[src/rtl/noc_link_fifo.sv]
// Elastic DEPTH-entry link buffer between an upstream router output and a node input port.
// Optional upstream-stall counter enabled by defining NOC_FIFO_STALL_CNT_EN.
module noc_link_fifo #(
  parameter int DEPTH  = 4,
  parameter int ADDR_W = 5,
  parameter int DATA_W = 32
) (
  input  logic                     clk,
  input  logic                     rst,
  input  logic [ADDR_W-1:0]        up_addr,
  input  logic [DATA_W-1:0]        up_data,
  input  logic                     up_valid,
  output logic                     up_ack,
  output logic [ADDR_W-1:0]        dn_addr,
  output logic [DATA_W-1:0]        dn_data,
  output logic                     dn_valid,
  input  logic                     dn_ack,
  output logic [$clog2(DEPTH):0]   count,
  output logic [15:0]              stall_cnt
);

  localparam int AW = $clog2(DEPTH);
  localparam int CW = AW + 1;
  localparam logic [CW-1:0] FULL = CW'(DEPTH);

  logic [ADDR_W-1:0] mem_addr [DEPTH];
  logic [DATA_W-1:0] mem_data [DEPTH];
  logic [AW-1:0]     wr_ptr, rd_ptr;
  logic              push, pop;

  // Full is judged on the pre-edge count, so a same-edge pop never frees room for a push.
  assign push = up_valid && !up_ack && (count < FULL);
  assign pop  = dn_ack && (count != '0);

  always_ff @(posedge clk) begin
    if (push) begin
      mem_addr[wr_ptr] <= up_addr;
      mem_data[wr_ptr] <= up_data;
    end
  end

  always_ff @(posedge clk or posedge rst) begin
    if (rst) begin
      wr_ptr <= '0;
      rd_ptr <= '0;
      count  <= '0;
      up_ack <= 1'b0;
    end else begin
      up_ack <= push;
      if (push) wr_ptr <= wr_ptr + 1'b1;
      if (pop)  rd_ptr <= rd_ptr + 1'b1;
      case ({push, pop})
        2'b10:   count <= count + 1'b1;
        2'b01:   count <= count - 1'b1;
        default: count <= count;
      endcase
    end
  end

  always_comb begin
    dn_valid = (count != '0);
    dn_addr  = '0;
    dn_data  = '0;
    if (dn_valid) begin
      dn_addr = mem_addr[rd_ptr];
      dn_data = mem_data[rd_ptr];
    end
  end

`ifdef NOC_FIFO_STALL_CNT_EN
  always_ff @(posedge clk or posedge rst) begin
    if (rst) begin
      stall_cnt <= '0;
    end else if (up_valid && !up_ack && (count == FULL) && (stall_cnt != '1)) begin
      stall_cnt <= stall_cnt + 16'd1;
    end
  end
`else
  assign stall_cnt = '0;
`endif

endmodule

[config.mk]
export PLATFORM = ihp-sg13g2
export DESIGN_NAME = noc_link_fifo
export DESIGN_NICKNAME = d
export VERILOG_FILES = /design/src/rtl/noc_link_fifo.sv
export SDC_FILE = /design/constraint.sdc
export NUM_CORES = 1
export LEC_CHECK = 0
export ABC_CLOCK_PERIOD_IN_PS = 1680
export BUFFER_PORTS_ARGS = -buffer_cell sg13g2_buf_2
export CORE_MARGIN = 20
export CORE_UTILIZATION = 40
export CTS_CLUSTER_DIAMETER = 200
export DETAILED_ROUTE_END_ITERATION = 12
export PLACE_DENSITY = 0.6
export SKIP_LAST_GASP = 1
export SLEW_MARGIN = 5
export SYNTH_ARGS = -nofsm -noshare
export SYNTH_HDL_FRONTEND = slang
export SYNTH_SLANG_ARGS = --single-unit
[constraint.sdc]
create_clock -name clk -period 1.68 [get_ports clk]
set_input_delay 0.168 -clock clk [delete_from_list [all_inputs] [get_ports clk]]
set_output_delay 0.168 -clock clk [all_outputs]
set_load 0.02 [all_outputs]
==> results.cfg, run 1 <==
[synth]
synth_common_cells = dfrbpq_1, mux2_1, and2_1
synth_compound_area_share_pct = 0.5355
synth_xor_area_share_pct = 0.5355
ys_ff_latch = 156
ys.flop_type = dfrbpq_1
synth.most_common_cell = dfrbpq_1
synth_comb_area_leader = multiplexers
yosys.area.top_type = dfrbpq_1
synth.distinct_cells = 29
synth_area_sq_um = 13550
synth_area_leaders = dfrbpq_1, mux2_1, mux4_1
syn_inst = 473
synth-simple-area-share_pct = 4.499
synthMuxAreaShare_pct = 30.35
ys_seq_area_share_pct = 56.39
avgSynthCellArea_sq_um = 28.65
yosysWarnings = 1
synth_top_area_share_pct = 56.39

[sta]
fin_setup_tns_ns = 0
worstMarginPinSlew_ns = 0.2737
slew_headroom_pct = 89.08
finalSetupViolations = 0
maxSlewViolCount = 0
clock_skew_ns = 0.007368
worst_slack_ns = 0.08749
fin_crit_sh_pct = 94.79
finalHoldViolCount = 0
drv_fanout = 1
rsz0062_at_grt = true
clock.fmax_ghz = 0.6279
min_period_ns = 1.593

[layout]
final_util_pct = 51.84
synthToLayoutAreaGrowth_pct = 24.93
drive_above_1_share_pct = 19.58
final-seq-area_sq_um = 7646
fillers = 1718
multi_input_area_sq_um = 4870
nNetsFinal = 841
antenna_cells = 0

[clock_network]
clockRootBuffer = buf_8
cts-htree-levels = 5
clockBufferDepth = 3
clk-insertion-delay-late_ns = 0.37
clk_pin_slew_ns = 0.03
cts_sinks = 156
numCtsBuffers = 49
cts_tree = done

[placed_design]
io_buffer_count = 82
routabilityCongestion = 0.5579
dp_slack_ns = 0.3661
hpwl_mm = 17.93

[pwr]
power.total_uw = 17300
power.density_nw_per_um2 = 1022
vdd_drop_max_uv = 12220
p_leak_uw = 1.117

[route]
vias = 4347
drtIter0Drc = 174
drcViolationCount = 0
drtAntennaViolNets = 0
wl_per_cell_um = 29.71
first_pass_iters = 4
via_per_inst = 5.420
routed_wl_mm = 23.83

[floorplanning]
tapCellCount = 0
fp.dieH_um = 224.1
initial_core_util_pct = 41.49
rows = 47
coreArea_sq_um = 32660
io_pins = 99
die_w_um = 224.1
die_area_sq_um = 50210

[global_routing]
grt-ovfl-total = 0
grt.total_usage_pct = 6.431
antenna_found_initial = 0
grt_pass1_vias = 5012
grt_max_degree = 17
grt_pass1_wl_mm = 36.57

[critical_path]
cp_max_fo = 6
critPathCaptureType = primary output
crit_top_cell = buf_2
worstSetupPathType = reg2out
crit_path_max_incr_delay_ns = 0.27
cp-start-kind = flip-flop
required_ns = 1.51
crit_arrival_ns = 1.42
cpMaxStageDelayCell = mux4_1
path_cells = buf_1 -> buf_2 -> mux4_1 -> and2_1 -> buf_2

[run_status]
status = finished with violations
failed_checks = fanout limit

[hold_path]
holdCritPathClass = in2reg

[flow_run]
cap_violations = 0
what timing repair did:
| item | 4_1_cts | 5_1_grt |
|---|---|---|
| hold endpoints to repair | 34 | 16 |
| setup buffers | 0 | 0 |
| pin swaps | 0 | 0 |
| endpoints found under the setup margin | 13 | 18 |
| resized for setup | 2 | 3 |
| hold buffers | 18 | 7 |
critical path, delay by kind of cell (launching register included):
family / cells / cell delay, ns
buffers and inverters: 3 / 0.45
multiplexers: 1 / 0.27
flip-flops: 1 / 0.24
AND/OR/NAND/NOR: 1 / 0.09
registers in the layout (all words and copies together), names as in the netlist:
name	cells
mem_data	128
mem_addr	20
count	3
rd_ptr	2
wr_ptr	2
up_ack	1
metrics by stage:
| stage | hold WS, ns | area, sq um | instances |
|---|---|---|---|
| floorplan | 0.2971 | 14730 | 635 |
| global placement | 0.3080 | 14980 | 724 |
| detailed placement | 0.3092 | 14980 | 724 |
| CTS | 0.0002082 | 16800 | 795 |
| global route | 0.0003674 | 16930 | 802 |
| finish | 0.01980 | 16930 | 802 |
per-layer routing:
metal / up-vias / GRT usage [%] / wire length (um)
Metal5: - / 0 / 0
Metal4: 0 / 0 / 169
Metal3: 33 / 10.84 / 10960
Metal2: 1957 / 15.34 / 12700
Metal1: 2357 / - / -
where the power goes:
group / switching, uW / internal [uW]
sequential: 667 / 7510
combinational: 2070 / 2980
clock: 1250 / 2830
cell usage in the layout, fill, tap and decap left out, drive strengths merged, types with 2 or more instances in the layout:
cell type	synthesis	routed
inv	6	10
buf	51	189
mux2	149	149
and2	39	39
xnor2	5	5
mux4	37	37
tielo	1	16
nand2	2	2
dlygate4sd3	0	25
dfrbpq	156	156
nor4	6	6
a21oi	3	3
nand3b	2	2
nand2b	4	4
o21ai	2	2
tiehi	1	148
nor3	2	2
kinds of logic after synthesis:
kind of cell | Yosys count
AOI/OAI and AO/OA | 7
xor gates and xnor gates | 5
buffers and inverters | 57
DFF | 156
muxes | 186
other | 2
and+or+nand+nor | 60
final cells by class:
cell class                      instances  share of cell area [%]
Tie cell                              164                   7.030
Clock buffer                           49                   8.884
Timing Repair Buffer                  165                   9.838
Sequential cell                       156                   45.16
Multi-Input combinational cell        258                   28.76
Inverter                                6                  0.1929
Clock inverter                          4                  0.1286
path summary, 6_finish.rpt:
check / startpoint / end / slack, ns / depth (start not counted)
max in group asynchronous: rst / count[0]$_DFFE_PP0P_ / 1.47 / 2
min in group asynchronous: rst / rd_ptr[0]$_DFFE_PP0P_ / 0.18 / 2
worst max-delay path: rd_ptr[0]$_DFFE_PP0P_ / dn_data[25] / 0.09 / 5
worst max register to register: up_ack$_DFF_PP0_ / mem_data[1][11]$_DFFE_PP_ / 0.41 / 5
worst min-delay path: up_data[8] / mem_data[0][8]$_DFFE_PP_ / 0.02 / 2
worst min register to register: mem_addr[0][1]$_DFFE_PP_ / mem_addr[0][1]$_DFFE_PP_ / 0.31 / 1
No activity file was read; power rests on OpenSTA's default activity.
==> run 2: changes to the inputs <==
CORE_UTILIZATION = 55   (was 40)
PLACE_DENSITY = 0.79   (was 0.6)
==> results.cfg, run 2 (same netlist as run 1, synthesis figures left out) <==
[route]
drtAntennaViolNets = 0
via_per_inst = 5.573
drcViolationCount = 0
wl_metal3_mm = 9.822
wl_per_cell_um = 28.97
wl_metal2_mm = 12.44
first_pass_iters = 5
drtIter0Drc = 136
vias = 4341
wl_metal4_um = 300
routed_wl_mm = 22.57

[layout]
largest_reg_flops = 128
final_common_cell = dfrbpq_1
reg_top3 = mem_data: 128 flops, mem_addr: 20 flops, count: 3 flops
drive_above_1_share_pct = 19.77
mostFrequentLayoutCells = dfrbpq_1, mux2_1, tiehi
synthToLayoutAreaGrowth_pct = 22.57
largest-register = mem_data
nNetsFinal = 818
antenna_cells = 0

[sta]
rsz0062_at_grt = false
clock_skew_ns = 0.01153
fin_crit_sh_pct = 93.52
maxSlewViolCount = 0
finalHoldViolCount = 0
min_period_ns = 1.571
drv_fanout = 1
fin_setup_tns_ns = 0
worstMarginPinSlew_ns = 0.3582
finalSetupViolations = 0
hold_slack_ns = 0.01863
clock.fmax_ghz = 0.6365
slew_headroom_pct = 85.71

[critical_path]
reg2regPathDepth = 5
critPathCaptureType = primary output
crit_arrival_ns = 1.40
required_ns = 1.51
r2r_setup_slack_ns = 0.22
cp_max_fo = 8
worst_r2r_endpoint = mem_data[3][6]$_DFFE_PP_
worstSetupPathType = reg2out
cp-start-kind = flip-flop
rr_startpoint = count[2]$_DFFE_PP0P_

[floorplanning]
coreArea_sq_um = 23660
die_w_um = 197.0
fp.dieH_um = 197.0
io_pins = 99
rows = 40
tapCellCount = 0
initial_core_util_pct = 57.28
die_area_sq_um = 38800

[flow_run]
cap_violations = 0

[pwr]
p_leak_uw = 0.5747
power.density_nw_per_um2 = 1035
vdd_drop_max_uv = 11380

[hold_path]
holdPathEnd = mem_data[1][0]$_DFFE_PP_
holdCritPathClass = in2reg
whs_path_depth = 2
holdCritStartpoint = up_data[0]

[clock_network]
cts-htree-levels = 5
cts_sinks = 156
numCtsBuffers = 49
clk-insertion-delay-late_ns = 0.37
clk_pin_slew_ns = 0.02
clockBufferDepth = 3
clockRootBuffer = buf_8
cts_tree = done

[run_status]
status = finished with violations
failed_checks = fanout limit

[global_routing]
grt_max_degree = 17
grt_pass1_wl_mm = 34.48
grt.total_usage_pct = 7.804
grt_pass1_vias = 4883
use_metal2_pct = 19.58
antenna_found_initial = 0
metal3_usage_pct = 12.42
busiest_layer = Metal2
metal4_usage_pct = 0
grt-ovfl-total = 0

[placed_design]
routabilityCongestion = 0.5255
io_buffer_count = 82
hpwl_mm = 16.61
run 2: worst max-delay path by stage:
stage,from,end,slack (ns)
6_report,rd_ptr[0]$_DFFE_PP0P_,dn_data[21],0.11
4_1_cts,rd_ptr[0]$_DFFE_PP0P_,dn_data[16],0.01
2_1_floorplan,count[2]$_DFFE_PP0P_,dn_data[16],0.62
5_1_grt,rd_ptr[0]$_DFFE_PP0P_,dn_data[21],0.03
3_3_place_gp,count[2]$_DFFE_PP0P_,mem_data[3][6]$_DFFE_PP_,0.31
3_5_place_dp,count[2]$_DFFE_PP0P_,mem_data[3][6]$_DFFE_PP_,0.26
run 2: metal layers:
| metal | share of wire [%] | vias up |
|---|---|---|
| Metal1 | - | 2315 |
| Metal2 | 55 | 1975 |
| Metal3 | 44 | 51 |
| Metal4 | 1.3 | 0 |
| Metal5 | 0 | - |
run 2: timing repair:
item	CTS	global route
setup endpoints to repair	0	23
hold buffers	7	5
endpoints found under the hold margin	17	10
resized for setup	0	4
setup buffers	0	0
run 2: power breakdown:
group | switching (uW) | internal [uW] | total (uW)
Clock | 1230 | 2830 | 4060
Sequential | 645 | 7500 | 8150
Combinational | 2050 | 2940 | 4990
Total | 3920 | 13300 | 17200
run 2: metrics by stage:
| stage | worst slack, ns | util, % | cells | power, uW | cell area (sq um) |
|---|---|---|---|---|---|
| after detailed placement | 0.2585 | 62.87 | 714 | 13190 | 14870 |
| after global placement | 0.3149 | 62.87 | 714 | 13020 | 14870 |
| final | 0.1089 | 70.21 | 779 | 17190 | 16610 |
| after global routing | 0.02633 | 70.21 | 779 | 17920 | 16610 |
| after CTS | 0.01052 | 69.80 | 774 | 17310 | 16510 |
| after floorplan | 0.6194 | - | 635 | 11870 | 14730 |
run 2: layout make-up:
class | count | area, sq um
clock inverters | 4 | 21.77
flip-flops and latches | 156 | 7642
inverters | 6 | 32.66
tie cells | 164 | 1190
clock buffers | 49 | 1504
repair buffers | 142 | 1350
multi-input cells | 258 | 4870
fillers | 990 | 7049
run 2: worst max-delay path: stages (launching register included):
cell      delay (ns)
dfrbpq_1        0.22
buf_4           0.17
buf_4           0.19
mux4_1          0.25
and2_1          0.09
buf_2           0.10
==> run 3: changes to the inputs <==
CORE_UTILIZATION = 31   (was 55)
GPL_ROUTABILITY_DRIVEN = 0   (was not set)
PLACE_DENSITY = 0.49   (was 0.79)
==> results.cfg, run 3 (same netlist as run 1, synthesis figures left out) <==
[run_status]
status = finished with violations
failed_checks = fanout limit

[hold_path]
holdCritPathClass = in2reg
whs_path_depth = 2
holdCritStartpoint = up_data[15]
holdPathEnd = mem_data[3][15]$_DFFE_PP_

[clock_network]
clockRootBuffer = buf_8
cts_setup_buffers = 0
clockBufferDepth = 3
cts-htree-levels = 5
cts_tree = done
numCtsBuffers = 49
cts_sinks = 156
clk-insertion-delay-late_ns = 0.37
clk_pin_slew_ns = 0.03

[route]
drtAntennaViolNets = 0
via_per_inst = 5.371
drtIter0Drc = 108
first_pass_iters = 4
routed_wl_mm = 24.53
vias = 4297
drcViolationCount = 0
wl_per_cell_um = 30.66

[critical_path]
cp-start-kind = flip-flop
crit_path_max_incr_delay_ns = 0.26
required_ns = 1.51
critPathLaunch = rd_ptr[0]$_DFFE_PP0P_
r2r_setup_slack_ns = 0.31
crit_arrival_ns = 1.38
worstSetupPathType = reg2out
worst_r2r_endpoint = mem_data[1][26]$_DFFE_PP_
cp_max_fo = 8
crit_top_cell = buf_2
path_buf_inv = 3
path_cells = buf_2 -> buf_4 -> mux4_1 -> and2_1 -> buf_2
critPathCaptureType = primary output
reg2regPathDepth = 5
cpMaxStageDelayCell = mux4_1
rr_startpoint = count[2]$_DFFE_PP0P_
crit_family = buffers and inverters

[layout]
drive_above_1_share_pct = 19.63
final-seq-area_sq_um = 7642
final_common_cell = dfrbpq_1
synthToLayoutAreaGrowth_pct = 25.48
fillers = 2564
largest-register = mem_data
largest_reg_flops = 128
final_util_pct = 39.90
mostFrequentLayoutCells = dfrbpq_1, mux2_1, tiehi
multi_input_area_sq_um = 4870
nNetsFinal = 839
reg_top3 = mem_data: 128 flops, mem_addr: 20 flops, count: 3 flops
antenna_cells = 0

[sta]
min_period_ns = 1.548
finalSetupViolations = 0
finalHoldViolCount = 0
rsz0062_at_grt = false
maxSlewViolCount = 0
fin_crit_sh_pct = 92.12
fin_setup_tns_ns = 0
clock_skew_ns = 0.007194
drv_fanout = 1
slew_headroom_pct = 88.78
worstMarginPinSlew_ns = 0.2813
clock.fmax_ghz = 0.6462
hold_slack_ns = 0.02269

[pwr]
vdd_drop_max_uv = 9810
p_leak_uw = 1.720
power.density_nw_per_um2 = 1018

[flow_run]
cap_violations = 0

[floorplanning]
rows = 54
coreArea_sq_um = 42620
initial_core_util_pct = 31.80
fp.dieH_um = 249.1
die_area_sq_um = 62040
tapCellCount = 0
die_w_um = 249.1
io_pins = 99

[placed_design]
hpwl_mm = 18.26
io_buffer_count = 82

[global_routing]
grt_pass1_vias = 4965
grt-ovfl-total = 0
grt.total_usage_pct = 5.404
grt_max_degree = 17
antenna_found_initial = 0
grt_pass1_wl_mm = 37.43
## run 3: cell types whose count changed in the layout (fill, tap and decap cells not counted), sizes merged
cell         before  now
buf             179  180
dlygate4sd3      12   32
## run 3: cell type report
| class | instances | area share, % |
|---|---|---|
| Clock buffer | 49 | 8.845 |
| Clock inverter | 4 | 0.1280 |
| Inverter | 6 | 0.1921 |
| Multi-Input combinational cell | 258 | 28.64 |
| Sequential cell | 156 | 44.94 |
| Tie cell | 164 | 7.000 |
| Timing Repair Buffer | 163 | 10.25 |
## run 3: timing repair
action / CTS / global route
gates resized for setup: 2 / 2
endpoints found under the hold margin: 73 / 6
hold buffers: 28 / 4
setup endpoints to repair: 7 / 27
## run 3: worst max path at each step
stage,endpoint,slack (ns),depth (start not counted)
2_1_floorplan,dn_data[16],0.62,6
3_3_place_gp,mem_data[1][25]$_DFFE_PP_,0.37,5
3_5_place_dp,mem_data[1][26]$_DFFE_PP_,0.30,5
4_1_cts,dn_data[21],0.002,5
5_1_grt,dn_data[21],0.006,5
6_report,dn_data[30],0.13,5
## run 3: power by group
group | switching, uW | internal (uW)
Combinational | 2090 | 2990
Clock | 1270 | 2830
Sequential | 631 | 7500
Total | 3990 | 13300
## run 3: through the flow
stage          setup slack (ns)  power (uW)  area (sq um)  instances
2_1_floorplan            0.6194       11870         14730        635
4_1_cts                0.001794       17540         16940        796
5_1_grt                0.005565       18170         17000        800
6_report                 0.1324       17320         17000        800
3_5_place_dp             0.2988       13310         14940        715
3_3_place_gp             0.3682       13210         14940        715
## run 3: layer usage
layer   routed length, um  part of all wire, %  global-route usage [%]  vias up
Metal1                  -                    -                       -     2351
Metal2              12540                   51                   12.46     1925
Metal3              11880                   48                   9.438       21
Metal4                107                 0.44                0.007067        0
Metal5                  0                    0                       0        -
